## src/rtl/scale_controller.sv

```systemverilog
// Scale controller: validates scaling commands, computes output geometry and
// sequences the data-processing engine. Optional SCALE_CYCLE_COUNTER_EN adds CYCLE_COUNT.
`timescale 1ns/1ps

module scale_controller #(
  parameter int unsigned MAX_WIDTH      = 640,
  parameter int unsigned MAX_HEIGHT     = 480,
  parameter int unsigned TIMEOUT_CYCLES = 2000000
) (
  input  logic        CLK,
  input  logic        RESET,
  input  logic        CMD_VALID,
  output logic        CMD_READY,
  input  logic [2:0]  CMD_OPCODE,
  input  logic [1:0]  CMD_FACTOR,
  input  logic [10:0] IN_WIDTH,
  input  logic [9:0]  IN_HEIGHT,
  output logic        PROC_ENABLE,
  output logic [1:0]  PROC_ALGORITHM,
  output logic [1:0]  PROC_SHIFT,
  output logic [10:0] PROC_WIDTH_OUT,
  output logic [9:0]  PROC_HEIGHT_OUT,
  input  logic        PROC_DONE,
  output logic        BUSY,
  output logic        DONE_FLAG,
  output logic        ERROR,
  output logic [1:0]  ERR_CODE
`ifdef SCALE_CYCLE_COUNTER_EN
  ,
  output logic [31:0] CYCLE_COUNT
`endif
);

  localparam logic [2:0] S_IDLE     = 3'd0;
  localparam logic [2:0] S_CHECK    = 3'd1;
  localparam logic [2:0] S_START    = 3'd2;
  localparam logic [2:0] S_WAIT     = 3'd3;
  localparam logic [2:0] S_RELEASE  = 3'd4;
  localparam logic [2:0] S_COMPLETE = 3'd5;

  localparam logic [2:0] OP_NOP   = 3'd0;
  localparam logic [2:0] OP_NN    = 3'd1;
  localparam logic [2:0] OP_PR    = 3'd2;
  localparam logic [2:0] OP_BA    = 3'd4;
  localparam logic [2:0] OP_CLEAR = 3'd7;

  localparam int unsigned WD_W = $clog2(TIMEOUT_CYCLES + 1);

  logic [2:0]      r_state;
  logic [2:0]      w_state_nxt;
  logic [2:0]      r_op;
  logic [1:0]      r_factor;
  logic [10:0]     r_in_w;
  logic [9:0]      r_in_h;
  logic            r_proc_en;
  logic [1:0]      r_alg;
  logic [1:0]      r_shift;
  logic [10:0]     r_w_out;
  logic [9:0]      r_h_out;
  logic            r_done;
  logic            r_err;
  logic [1:0]      r_err_code;
  logic            r_timeout;
  logic [WD_W-1:0] r_wd;
  logic [WD_W-1:0] w_wd_nxt;

  logic w_accept;
  logic w_is_scale_op;
  logic w_illegal;
  logic w_start;
  logic w_clear;
  logic w_upscale;
  logic w_dim_bad;
  logic w_wd_expire;
  logic [13:0] w_w14;
  logic [13:0] w_h14;
  logic [13:0] w_w_calc;
  logic [13:0] w_h_calc;

  // Command decode is only meaningful while idle; other states ignore the host.
  assign w_accept      = CMD_VALID && (r_state == S_IDLE);
  assign w_is_scale_op = (CMD_OPCODE >= OP_NN) && (CMD_OPCODE <= OP_BA);
  assign w_illegal     = w_accept && ((CMD_OPCODE == 3'd5) || (CMD_OPCODE == 3'd6) ||
                                      (w_is_scale_op && (CMD_FACTOR == 2'd0)));
  assign w_start       = w_accept && w_is_scale_op && (CMD_FACTOR != 2'd0);
  assign w_clear       = w_accept && (CMD_OPCODE == OP_CLEAR);

  assign w_upscale = (r_op == OP_NN) || (r_op == OP_PR);
  assign w_w14     = {3'b000, r_in_w};
  assign w_h14     = {4'b0000, r_in_h};
  assign w_w_calc  = w_upscale ? (w_w14 << r_factor) : (w_w14 >> r_factor);
  assign w_h_calc  = w_upscale ? (w_h14 << r_factor) : (w_h14 >> r_factor);
  assign w_dim_bad = (w_w_calc > 14'(MAX_WIDTH)) || (w_h_calc > 14'(MAX_HEIGHT)) ||
                     (w_w_calc == '0) || (w_h_calc == '0);

  assign w_wd_nxt    = r_wd + WD_W'(1);
  assign w_wd_expire = (r_state == S_WAIT) && (w_wd_nxt >= WD_W'(TIMEOUT_CYCLES));

  always_comb begin
    w_state_nxt = r_state;
    case (r_state)
      S_IDLE:     if (w_start) w_state_nxt = S_CHECK;
      S_CHECK:    w_state_nxt = w_dim_bad ? S_IDLE : S_START;
      S_START:    w_state_nxt = S_WAIT;
      S_WAIT:     if (PROC_DONE || w_wd_expire) w_state_nxt = S_RELEASE;
      S_RELEASE:  if (!PROC_DONE) w_state_nxt = r_timeout ? S_IDLE : S_COMPLETE;
      S_COMPLETE: w_state_nxt = S_IDLE;
      default:    w_state_nxt = S_IDLE;
    endcase
  end

  always_ff @(posedge CLK or posedge RESET) begin
    if (RESET) begin
      r_state <= S_IDLE;
    end else begin
      r_state <= w_state_nxt;
    end
  end

  always_ff @(posedge CLK or posedge RESET) begin
    if (RESET) begin
      r_op     <= OP_NOP;
      r_factor <= '0;
      r_in_w   <= '0;
      r_in_h   <= '0;
    end else if (w_start) begin
      r_op     <= CMD_OPCODE;
      r_factor <= CMD_FACTOR;
      r_in_w   <= IN_WIDTH;
      r_in_h   <= IN_HEIGHT;
    end
  end

  // Engine-facing configuration is loaded once in CHECK and then held.
  always_ff @(posedge CLK or posedge RESET) begin
    if (RESET) begin
      r_alg   <= '0;
      r_shift <= '0;
      r_w_out <= '0;
      r_h_out <= '0;
    end else if (r_state == S_CHECK) begin
      r_alg   <= 2'(r_op - 3'd1);
      r_shift <= r_factor;
      r_w_out <= w_w_calc[10:0];
      r_h_out <= w_h_calc[9:0];
    end
  end

  // Enable is a flop decoded from the next state, so it is high exactly in START/WAIT.
  always_ff @(posedge CLK or posedge RESET) begin
    if (RESET) begin
      r_proc_en <= 1'b0;
    end else begin
      r_proc_en <= (w_state_nxt == S_START) || (w_state_nxt == S_WAIT);
    end
  end

  always_ff @(posedge CLK or posedge RESET) begin
    if (RESET) begin
      r_wd      <= '0;
      r_timeout <= 1'b0;
    end else if (r_state == S_START) begin
      r_wd      <= '0;
      r_timeout <= 1'b0;
    end else if (r_state == S_WAIT) begin
      r_wd <= w_wd_nxt;
      if (!PROC_DONE && w_wd_expire) r_timeout <= 1'b1;
    end
  end

  always_ff @(posedge CLK or posedge RESET) begin
    if (RESET) begin
      r_done     <= 1'b0;
      r_err      <= 1'b0;
      r_err_code <= '0;
    end else if (w_clear || w_start) begin
      r_done     <= 1'b0;
      r_err      <= 1'b0;
      r_err_code <= '0;
    end else if (w_illegal) begin
      r_err      <= 1'b1;
      r_err_code <= 2'd1;
    end else if ((r_state == S_CHECK) && w_dim_bad) begin
      r_err      <= 1'b1;
      r_err_code <= 2'd2;
    end else if ((r_state == S_WAIT) && !PROC_DONE && w_wd_expire) begin
      r_err      <= 1'b1;
      r_err_code <= 2'd3;
    end else if ((r_state == S_RELEASE) && (w_state_nxt == S_COMPLETE)) begin
      r_done <= 1'b1;
    end
  end

`ifdef SCALE_CYCLE_COUNTER_EN
  logic [31:0] r_cycles;

  always_ff @(posedge CLK or posedge RESET) begin
    if (RESET) begin
      r_cycles <= '0;
    end else if (w_start) begin
      r_cycles <= '0;
    end else if (((r_state == S_START) || (r_state == S_WAIT) || (r_state == S_RELEASE)) &&
                 (r_cycles != '1)) begin
      r_cycles <= r_cycles + 32'd1;
    end
  end

  assign CYCLE_COUNT = r_cycles;
`endif

  assign CMD_READY       = (r_state == S_IDLE);
  assign BUSY            = (r_state != S_IDLE);
  assign PROC_ENABLE     = r_proc_en;
  assign PROC_ALGORITHM  = r_alg;
  assign PROC_SHIFT      = r_shift;
  assign PROC_WIDTH_OUT  = r_w_out;
  assign PROC_HEIGHT_OUT = r_h_out;
  assign DONE_FLAG       = r_done;
  assign ERROR           = r_err;
  assign ERR_CODE        = r_err_code;

endmodule

```

## config.mk

```make
export PLATFORM = ihp-sg13g2
export DESIGN_NAME = scale_controller
export DESIGN_NICKNAME = d
export VERILOG_FILES = /design/src/rtl/scale_controller.sv
export SDC_FILE = /design/constraint.sdc
export NUM_CORES = 1
export LEC_CHECK = 0
export ABC_AREA = 1
export BUFFER_PORTS_ARGS = -buffer_cell sg13g2_buf_2
export CORE_UTILIZATION = 40
export DETAILED_ROUTE_END_ITERATION = 10
export MAX_ROUTING_LAYER = Metal4
export SYNTH_ARGS = -nofsm -noshare
export SYNTH_HDL_FRONTEND = slang
export SYNTH_SLANG_ARGS = --single-unit
```

## constraint.sdc

```tcl
create_clock -name CLK -period 1.88 [get_ports CLK]
set_input_delay 0.094 -clock CLK [delete_from_list [all_inputs] [get_ports CLK]]
set_output_delay 0.094 -clock CLK [all_outputs]
set_load 0.005 [all_outputs]
```

Word-level counts from Yosys, hierarchy flattened
Index checks and enable logic that the tools add are counted.
Word-level totals
  flip-flop bits (word level): 81
  word-level logic and storage cells: 102
Operators by class
  $add $sub $neg: 2
  magnitude comparators: 5
  equal/unequal tests: 15
  shifts and indexed selects: 4
  mux-type cells: 26
  reductions and logical operators: 35
Operators with widths (number)
  $mux W21: 2
  $logic_not A14 Y1: 2
  $mux W14: 2
  $add A21 B1 Y21 const B: 1
  $ge A21 B21 Y1 const B: 1
  $eq A3 B2 Y1 const B: 5
  $eq A3 B3 Y1 const B: 5
  $pmux W3 S5: 1
  $gt A14 B10 Y1 const B: 1
  $gt A14 B9 Y1 const B: 1
  $shl A10 B2 Y14: 1
  $shl A11 B2 Y14: 1
  $shr A10 B2 Y14: 1
  $shr A11 B2 Y14: 1
  $logic_and A1 B1 Y1: 13
  $mux W1: 12
  $mux W3: 4
  $mux W2: 5
  $logic_or A1 B1 Y1: 9
  $reduce_bool A2 Y1: 4
  $eq A3 B1 Y1 const B: 2
  $ne A2 B2 Y1 const B: 2
  $reduce_and A4 Y1: 1
  $reduce_bool A4 Y1: 1
  9 further kinds: 9

Logic depth before layout (Yosys ltp)
Gate-level depths: netlist of run 1.
  word-level depth: 16
  gate-level depth with buffers: 19
  mapped depth without buffers: 17

Worst setup path before layout of run 1
No wires, ideal clock.
  kind: register to register
  start point: register r_wd[0]
  end point: register r_err (netlist: ERROR)
  arrival time: 1398 ps
  data required time: 1761 ps
  setup slack: 363 ps
  cell stages (with the launch flop): 16
  buffers on the path: 1
  path through: dfrbpq_1 > nand2_2 > nor2_2 > nand3_1 > nor2_2 > nand2_2 > nor4_2 > nand2_1 > nand2_1 > nand3_1 > nor2_2 > nand3_1 > buf_8 > nand2_2 > nand2_1 > nand2_2
Between the ends
  cells in the longest elaborated chain, start to end: 5
RTL lines
  start: declaration: line 64  | logic [WD_W-1:0] r_wd;
  start signal: assignment: line 166  | r_wd <= w_wd_nxt;
  $add A21 B1 Y21: line 96  | assign w_wd_nxt = r_wd + WD_W'(1);
  $ge A21 B21 Y1: line 97  | assign w_wd_expire = (r_state == S_WAIT) && (w_wd_nxt >= WD_W'(TIMEOUT_CYCLES));
  $logic_and A1 B1 Y1: line 97
  $logic_and A1 B1 Y1: line 186  | end else if ((r_state == S_WAIT) && !PROC_DONE && w_wd_expire) begin
  $reduce_bool A4 Y1 (no source line)
  end signal: assignment: line 181  | r_err <= 1'b1;
  end signal: assignment: line 184  | r_err <= 1'b1;
  end signal: assignment: line 187  | r_err <= 1'b1;
  end: declaration: line 61  | logic r_err;
No other way between the ends.
A chain may end at the register's enable or synchronous reset.

Worst setup path after layout of run 1
  start point: register r_wd[0]
  end point: register r_err_code[0] (netlist: ERR_CODE[0])
Between the ends
  cells in the longest elaborated chain, start to end: 5
RTL lines
  $add A21 B1 Y21: line 96
  $ge A21 B21 Y1: line 97
  $logic_and A1 B1 Y1: line 97
  $logic_and A1 B1 Y1: line 186
  $reduce_bool A4 Y1 (no source line)
  end signal: assignment: line 182  | r_err_code <= 2'd1;
  end signal: assignment: line 185  | r_err_code <= 2'd2;
  end signal: assignment: line 188  | r_err_code <= 2'd3;
  end: declaration: line 62  | logic [1:0] r_err_code;
No other way between the ends.

==> results of run 1 <==
[registers in the layout, indices dropped and copies added, names as in the netlist, 3 cells and up]
name and flops:
r_op 3, r_in_h 10, r_in_w 11, r_wd 21, PROC_WIDTH_OUT 11, PROC_HEIGHT_OUT 10
[worst min-delay path by stage]
stage / startpoint / endpoint / slack, ns / cells after the start
6_report: IN_WIDTH[8] / r_in_w[8] / 0.005 / 2
5_1_grt: IN_WIDTH[8] / r_in_w[8] / 0.008 / 2
4_1_cts: IN_WIDTH[8] / r_in_w[8] / 0.0006 / 2
3_5_place_dp: IN_HEIGHT[0] / r_in_h[0] / 0.28 / 3
3_3_place_gp: IN_HEIGHT[0] / r_in_h[0] / 0.28 / 3
2_1_floorplan: IN_HEIGHT[0] / r_in_h[0] / 0.21 / 2
[synthesized netlist by cell type, drive strengths merged (7+ instances only)]
cell type	n
nor2b	14
nor3	15
and2	7
o21ai	28
buf	28
nand2b	12
dfrbpq	80
mux2	19
nor2	77
nand2	148
a21oi	44
nand3	79
inv	50
[per-layer routing]
layer   global-route usage (%)  wire (um)
Metal3                    12.5       8400
Metal2                    17.5       8580
Metal4                   0.383        724
Metal5                       -          0
[power groups by stage]
stage | clock network, uW | logic [uW] | registers, uW
after floorplan | 0 | 2170 | 3400
after global placement | 0 | 3170 | 3470
after detailed placement | 0 | 3230 | 3490
after CTS | 1850 | 3290 | 3470
after global routing | 1920 | 3840 | 3540
final | 1810 | 3400 | 3480
[critical path: stages, from the launching register on]
cell	delay, ns
dfrbpq_2	0.20
nand2_2	0.06
nor2_2	0.09
nand3_1	0.15
nor2_2	0.08
nand2_2	0.09
nor4_2	0.23
buf_1	0.13
nand2_1	0.05
nand2_1	0.05
nand3_1	0.09
nor2_2	0.07
nand3_1	0.09
buf_4	0.11
nand2_2	0.05
nand2_1	0.07
nand2_2	0.03
[cell families (layout without fill, tap and decap cells)]
| family | after synthesis | in the layout | synth area share [%] |
|---|---|---|---|
| muxes | 19 | 19 | 4.05 |
| xor gates and xnor gates | 6 | 6 | 1.02 |
| DFF | 80 | 80 | 46.0 |
| AOI/OAI and AO/OA | 75 | 75 | 8.14 |
| and+or+nand+nor | 360 | 360 | 34.5 |
| buffers and inverters | 78 | 230 | 6.29 |
[metrics by stage]
step                      util [%]  std cells  setup slack [ns]  cell area, sq um  total power [uW]
after floorplan                  -        618             0.190              8510              5580
after global placement        44.9        718            0.0615              9380              6650
after detailed placement      44.9        719           -0.0178              9380              6720
after CTS                     50.3        760            0.0217             10500              8610
after global routing          51.1        770           -0.0232             10700              9300
final                         51.1        770             0.128             10700              8690
[cell usage in the layout, fill, tap and decap left out, drive strengths merged]
cell type      n
nand4          3
nand3b         2
nor3          15
inv           50
buf          157
a21oi         44
nand3         79
and3           2
mux2          19
nand2        148
a21o           1
dfrbpq        80
nor4           1
o21ai         28
nand2b        12
xor2           1
nor2b         14
dlygate4sd3   23
nor2          77
a22oi          2
xnor2          5
and2           7
[timing repair]
action / in CTS / in global routing
endpoints found under the hold margin: 22 / 1
hold buffers: 22 / 1
gates resized for setup: 0 / 18
setup buffers: 2 / 9
setup endpoints to repair: 3 / 6
pin swaps: 0 / 7
[cell type report]
type	count	area, sq um	area share, %
multi-input cells	460	4090	38.3
flip-flops and latches	80	3930	36.8
repair buffers	163	1620	15.2
clock buffers	17	749	7.02
inverters	50	285	2.67
==> impl_metrics.env, run 1 <==
export IMPL_drcViolationCount=0
export IMPL_startpoint="r_wd[0]"
export IMPL_die_x_um=181
export IMPL_synth_cells=618
export IMPL_maxCapViolations=0
export IMPL_syn_num_nets=648
export IMPL_fmax_mhz=571
export IMPL_nFillCells=1218
export IMPL_grt_pass1_wl_mm=28.8
export IMPL_num_io_pins=62
export IMPL_yosysSeqAreaShare_pct=46.0
export IMPL_worst_pin_slew_ns=0.270
export IMPL_critPathCapture="ERR_CODE[0]"
export IMPL_avgSynthCellArea_sq_um=13.8
export IMPL_vias=4587
export IMPL_htreeDepth=4
export IMPL_grt_pass1_vias=4737
export IMPL_grt_use_total_pct=10.4
export IMPL_path_max_fanout=5
export IMPL_switching_share_pct=31.6
export IMPL_power_net_switching_uw=2740
export IMPL_syn_area_sq_um=8510
export IMPL_rows=38
export IMPL_die_area_sq_um=32700
export IMPL_antenna_left=0
export IMPL_tap_cells=0
export IMPL_hold_class="input pin to flip-flop"
export IMPL_clockBufferDepth=2
export IMPL_power_leakage_uw=0.706
export IMPL_synthDistinctLibCells=30
export IMPL_seqPwrFrac_pct=40.0
export IMPL_tritoncts="built"
export IMPL_synth_main_ff_cell="dfrbpq_1"
export IMPL_path_clk_slew_ns=0.03
export IMPL_finClkSkew_ns=0.0114
export IMPL_port_buffer_count=61
export IMPL_powerDensity_nw_per_um2=814
export IMPL_layout_min_cycle_time_ns=1.75
export IMPL_drv_fanout=1
export IMPL_setup_viol=0
export IMPL_dr_pass1_iters=4
export IMPL_clock_sinks=80
export IMPL_critPathKind="flip-flop to flip-flop"
export IMPL_detailed_place_hpwl_mm=14.0
export IMPL_vdd_drop_max_mv=9.20
export IMPL_area_growth_synth_to_final_pct=25.3
export IMPL_power_internal_uw=5940
export IMPL_reg2reg_to="ERR_CODE[0]"
export IMPL_grt_start_max_net_pins=17
export IMPL_reg2reg_slack_ns=0.13
export IMPL_required_ns=2.06
export IMPL_start_util_pct=40.8
export IMPL_cp_start_kind="flip-flop"
export IMPL_drt_initial_drc_count=203
export IMPL_yosysWarningCount=1
export IMPL_power_frac_comb_pct=39.1
export IMPL_vias_per_cell=5.96
export IMPL_synth_top_area_share_pct=46.0
export IMPL_cts_buffers=17
export IMPL_wl_per_cell_um=23.0
export IMPL_antenna_found_initial=0
export IMPL_drt_wl_total_mm=17.7
export IMPL_layout_nets=802
export IMPL_timing_hold_ws_ns=0.00525
export IMPL_status="complete, but fails checks"
export IMPL_die_h_um=181
export IMPL_yosysTopAreaCell="dfrbpq_1"
export IMPL_place_congestion=0.642
export IMPL_synth_top_cells_by_area="dfrbpq_1 46%, nand2_1 12%, nand3_1 8.4%, nor2_1 6.2%, a21oi_1 4.6%"
export IMPL_crit_arrival_ns=1.93
export IMPL_report_final_hold_viol_count=0
export IMPL_violations="max-fanout violations"
export IMPL_relSlewSlack_pct=89.2
export IMPL_reg2reg_depth=16
export IMPL_drive_above_1_share_pct=16.5
export IMPL_endpoint_kind="flip-flop"
export IMPL_core_sq_um=20900
export IMPL_ys_seq_elements=80
export IMPL_fin_crit_sh_pct=93.2
export IMPL_diodes=0
export IMPL_cts_root_buffer="buf_8"
export IMPL_r2r_start="r_wd[0]"
export IMPL_fin_tns_setup_ns=0
export IMPL_clock_latency_ns=0.30
export IMPL_pwr_share_clk_pct=20.9
export IMPL_maxSlewViolCount=0
export IMPL_overflow=0
Note: power is estimated with default switching activity, not from simulation.
==> inputs of run 2 (changes only) <==
Settings changed: CORE_MARGIN from default to 20.
==> run 2 against run 1 <==
Clock skew is 0.0075 ns lower; via count is 2.3% lower; total power is 0.34% lower; fmax is 3.5% lower; the flow still finishes with violations (max-fanout violations); core utilization is 1.5 points higher; hold slack better by 0.0087 ns; highest routed layer unchanged; register-to-register slack worse by 0.06 ns.
==> impl_metrics.env, run 2 (synthesis gave the netlist of run 1 again) <==
export IMPL_violations="max-fanout violations"
export IMPL_tritoncts="built"
export IMPL_r2r_start="r_wd[0]"
export IMPL_antenna_left=0
export IMPL_vias=4482
export IMPL_rsz0062_at_grt="true"
export IMPL_diodes=0
export IMPL_fin_tns_setup_ns=0
export IMPL_grt_busiest_layer="Metal2"
export IMPL_layout_nets=807
export IMPL_fmax_mhz=551
export IMPL_core_sq_um=20300
export IMPL_relSlewSlack_pct=85.9
export IMPL_num_io_pins=62
export IMPL_required_ns=2.05
export IMPL_clockBufferDepth=2
export IMPL_die_x_um=186
export IMPL_nFillCells=1171
export IMPL_tap_cells=0
export IMPL_htreeDepth=4
export IMPL_wl_per_cell_um=22.7
export IMPL_hold_class="input pin to flip-flop"
export IMPL_dr_pass1_iters=4
export IMPL_grt_start_max_net_pins=17
export IMPL_endpoint_kind="flip-flop"
export IMPL_antenna_found_initial=0
export IMPL_vdd_drop_max_mv=13.0
export IMPL_grt_pass1_vias=4675
export IMPL_most_common_layout_cells="137 x nand2_1, 79 x nand3_1, 77 x buf_2, 75 x dfrbpq_1, 71 x nor2_1"
export IMPL_timing_hold_ws_ns=0.0140
export IMPL_clock_sinks=80
export IMPL_place_congestion=0.633
export IMPL_detailed_place_hpwl_mm=13.8
export IMPL_power_leakage_uw=0.672
export IMPL_area_growth_synth_to_final_pct=25.5
export IMPL_drt_initial_drc_count=219
export IMPL_regMostFlops="r_wd"
export IMPL_cts_root_buffer="buf_8"
export IMPL_powerDensity_nw_per_um2=810
export IMPL_min_delay_path_depth=2
export IMPL_fin_crit_sh_pct=96.6
export IMPL_drive_above_1_share_pct=16.8
export IMPL_drv_fanout=1
export IMPL_overflow=0
export IMPL_start_util_pct=41.9
export IMPL_layout_min_cycle_time_ns=1.82
export IMPL_finalWorstSetupSlack_ns=0.0640
export IMPL_grt_use_total_pct=9.69
export IMPL_status="complete, but fails checks"
export IMPL_holdCritStartpoint="IN_WIDTH[7]"
export IMPL_crit_arrival_ns=1.99
export IMPL_groute_layer_metal3_usage_pct=12.3
export IMPL_final_common_cell="nand2_1"
export IMPL_path_max_fanout=5
export IMPL_reg2reg_depth=16
export IMPL_die_h_um=186
export IMPL_clock_latency_ns=0.29
export IMPL_grt_pass1_wl_mm=28.1
export IMPL_cp_start_kind="flip-flop"
export IMPL_setup_viol=0
export IMPL_port_buffer_count=61
export IMPL_placed_area_sq_um=9350
export IMPL_vias_per_cell=5.78
export IMPL_grtUsagemetal2_pct=16.1
export IMPL_postLayoutCellArea_sq_um=10700
export IMPL_finClkSkew_ns=0.00394
export IMPL_report_final_hold_viol_count=0
export IMPL_dpl_worst_slack_ns=0.0434
export IMPL_drt_wl_total_mm=17.6
export IMPL_maxSlewViolCount=0
export IMPL_die_area_sq_um=34600
export IMPL_startpoint="r_wd[0]"
export IMPL_path_clk_slew_ns=0.03
export IMPL_gr_usage_metal4_pct=0
export IMPL_cts_buffers=17
export IMPL_critPathKind="flip-flop to flip-flop"
export IMPL_rows=37
export IMPL_worst_pin_slew_ns=0.353
export IMPL_largest_reg_flops=21
export IMPL_drcViolationCount=0
export IMPL_maxCapViolations=0
==> run 2: layout make-up <==
| class | count | area, sq um | share of cell area, % |
|---|---|---|---|
| Clock buffer | 17 | 749 | 7.01 |
| Inverter | 50 | 283 | 2.65 |
| Multi-Input combinational cell | 460 | 4090 | 38.3 |
| Sequential cell | 80 | 3930 | 36.8 |
| Timing Repair Buffer | 168 | 1630 | 15.3 |
==> run 2: power by group <==
group	internal (uW)	switching, uW	total, uW
Combinational	1460	1880	3340
Sequential	3190	296	3490
Clock	1270	553	1820
Total	5930	2730	8660
==> run 2: worst max-delay path: stages, from the launching register on <==
cell,delay [ns]
dfrbpq_2,0.20
nand2_2,0.06
nor2_2,0.10
nand3_1,0.16
nor2_2,0.08
nand2_2,0.08
nor4_2,0.21
buf_2,0.14
nand2_1,0.05
nand2_1,0.06
nand3_1,0.12
nor2_2,0.10
nand3_1,0.09
buf_4,0.11
nand2_2,0.06
nand2_2,0.06
nand2_2,0.03
==> run 2: path summary, 6_finish.rpt <==
check / to / slack, ns
worst max-delay path: ERR_CODE[0] / 0.06
worst min-delay path: r_in_w[7] / 0.01
worst max register to register: ERR_CODE[0] / 0.06
worst min register to register: r_wd[1] / 0.30
max in group asynchronous: r_wd[20] / 1.27
min in group asynchronous: r_in_h[3] / 0.25
==> run 2: timing repair <==
action                     in CTS  in global routing
hold endpoints to repair       23                  0
hold buffers                   23                  0
gates resized for setup         0                 25
setup buffers                   0                 17
setup endpoints to repair       0                  8
==> run 2: layer usage <==
layer / part of all wire [%] / vias up / routed length [um]
Metal5: 0 / - / 0
Metal4: 2.4 / 0 / 414
Metal3: 49 / 89 / 8660
Metal2: 48 / 1997 / 8510
Metal1: - / 2396 / -
==> run 2: stage by stage <==
step	util [%]	power [uW]	instances
finish	52.5	8660	775
floorplan	-	5580	618
detailed placement	46.0	6660	718
CTS	51.5	8540	758
global placement	46.0	6620	718
global route	52.5	9230	775
==> inputs of run 3 (changes only) <==
Settings changed: REMOVE_ABC_BUFFERS from default to 1.
==> run 3 against run 2 <==
The flow still finishes with violations (max-fanout violations); design area shrank 0.88%; non-clock buffer count shrank 10; sequential cell count is the same; global-route usage shrank 0.076 points; sequential share of layout area grew 0.28 points; critical endpoint is now ERROR; largest cell class unchanged.
==> impl_metrics.env, run 3 (synthesis gave the netlist of run 1 again) <==
export IMPL_rows=37
export IMPL_cts_root_buffer="buf_8"
export IMPL_dr_pass1_iters=4
export IMPL_detailed_place_hpwl_mm=13.7
export IMPL_diodes=0
export IMPL_antenna_left=0
export IMPL_crit_arrival_ns=1.90
export IMPL_fin_crit_sh_pct=91.6
export IMPL_tritoncts="built"
export IMPL_port_buffer_count=61
export IMPL_vias_per_cell=5.79
export IMPL_grt_pass1_wl_mm=27.8
export IMPL_layout_min_cycle_time_ns=1.72
export IMPL_placed_area_sq_um=9350
export IMPL_hold_class="input pin to flip-flop"
export IMPL_drv_fanout=1
export IMPL_path_clk_slew_ns=0.03
export IMPL_drt_wl_total_mm=17.1
export IMPL_endpoint_kind="flip-flop"
export IMPL_antenna_found_initial=0
export IMPL_start_util_pct=41.9
export IMPL_wl_per_cell_um=22.4
export IMPL_core_sq_um=20300
export IMPL_cp_start_kind="flip-flop"
export IMPL_required_ns=2.06
export IMPL_vdd_drop_max_mv=33.4
export IMPL_area_growth_synth_to_final_pct=24.4
export IMPL_regMostFlops="r_wd"
export IMPL_overflow=0
export IMPL_status="complete, but fails checks"
export IMPL_fmax_mhz=580
export IMPL_relSlewSlack_pct=88.0
export IMPL_grt_use_total_pct=9.62
export IMPL_die_x_um=186
export IMPL_drive_above_1_share_pct=15.4
export IMPL_largest_reg_flops=21
export IMPL_grt_pass1_vias=4493
export IMPL_finalPower_uw=8570
export IMPL_report_final_hold_viol_count=0
export IMPL_maxSlewViolCount=0
export IMPL_finClkSkew_ns=0.00361
export IMPL_most_common_layout_cells="139 x nand2_1, 79 x nand3_1, 78 x dfrbpq_1, 72 x nor2_1, 71 x buf_2"
export IMPL_path_max_fanout=8
export IMPL_power_leakage_uw=0.682
export IMPL_postLayoutCellArea_sq_um=10600
export IMPL_grt_start_max_net_pins=17
export IMPL_place_congestion=0.624
export IMPL_violations="max-fanout violations"
export IMPL_powerDensity_nw_per_um2=809
export IMPL_die_h_um=186
export IMPL_tap_cells=0
export IMPL_seq_area_sq_um=3920
export IMPL_drcViolationCount=0
export IMPL_drt_initial_drc_count=242
export IMPL_clock_sinks=80
export IMPL_critPathKind="flip-flop to flip-flop"
export IMPL_worst_pin_slew_ns=0.302
export IMPL_num_io_pins=62
export IMPL_setup_viol=0
export IMPL_multiInputGateArea_sq_um=4090
export IMPL_vias=4429
export IMPL_nFillCells=1147
export IMPL_clockBufferDepth=2
export IMPL_layout_nets=797
export IMPL_die_area_sq_um=34600
export IMPL_htreeDepth=4
export IMPL_maxCapViolations=0
export IMPL_final_common_cell="nand2_1"
export IMPL_cts_buffers=17
export IMPL_clock_latency_ns=0.29
-- run 3: cell types whose count changed in the layout (fill, tap and decap cells not counted), moves of 2 or more --
cell,delta
buf_2,-6
buf_1,-5
dfrbpq_1,+3
dfrbpq_2,-3
nand2_1,+2
nand2_2,-2
-- run 3: cell type report --
type / instances / share of cell area (%)
inverter: 50 / 2.66
sequential: 80 / 37.0
clock buffer: 17 / 7.08
timing repair buffer: 158 / 14.6
multi-input combinational: 460 / 38.6
-- run 3: layer usage --
metal | GRT usage, % | vias up | share of wire (%) | wire length [um]
Metal5 | - | - | 0 | 0
Metal4 | 0 | 0 | 2.5 | 429
Metal1 | - | 2378 | - | -
Metal2 | 17.6 | 1975 | 54 | 9250
Metal3 | 10.9 | 76 | 43 | 7450
-- run 3: what timing repair did --
| item | CTS | global route |
|---|---|---|
| endpoints found under the setup margin | 0 | 5 |
| hold endpoints to repair | 24 | 0 |
| resized for setup | 0 | 12 |
| hold buffers | 24 | 0 |
| setup buffers | 0 | 6 |
-- run 3: worst max-delay path, cell delays in order (launching register included) --
cell and delay (ns):
dfrbpq_1 0.20, inv_2 0.08, buf_1 0.15, nand2_1 0.08
and2_1 0.11, nand2_1 0.06, nand3_1 0.05, nand3_1 0.13
nor2_1 0.14, nand3_1 0.10, nand2_1 0.04, nand3_1 0.14
a21oi_2 0.15, nand3_1 0.13, nand2_2 0.05
-- run 3: where the power goes --
group | total, uW | switching (uW) | internal (uW)
registers | 3470 | 288 | 3190
logic | 3280 | 1860 | 1420
clock network | 1810 | 538 | 1270
-- run 3: worst paths after layout --
path | start | to | slack (ns) | depth (start not counted)
worst max-delay path | r_factor[0] | ERROR | 0.16 | 14
worst min-delay path | IN_HEIGHT[1] | r_in_h[1] | 0.006 | 2
worst max register to register | r_factor[0] | ERROR | 0.16 | 14
worst min register to register | r_op[2] | r_op[2] | 0.29 | 2
max in group asynchronous | RESET | r_wd[12] | 1.17 | 4
min in group asynchronous | RESET | r_in_w[7] | 0.25 | 2
-- run 3: stage by stage --
stage	TNS (ns)	std cells	worst slack, ns	hold WS (ns)	util [%]
global placement	0	718	0.124	0.273	45.9
CTS	0	759	0.0210	0.000856	51.6
finish	0	765	0.157	0.00564	52.1
global route	-0.0220	765	-0.0202	-0.00927	52.1
detailed placement	0	718	0.0368	0.274	45.9
floorplan	-8.17	590	-0.436	0.208	-
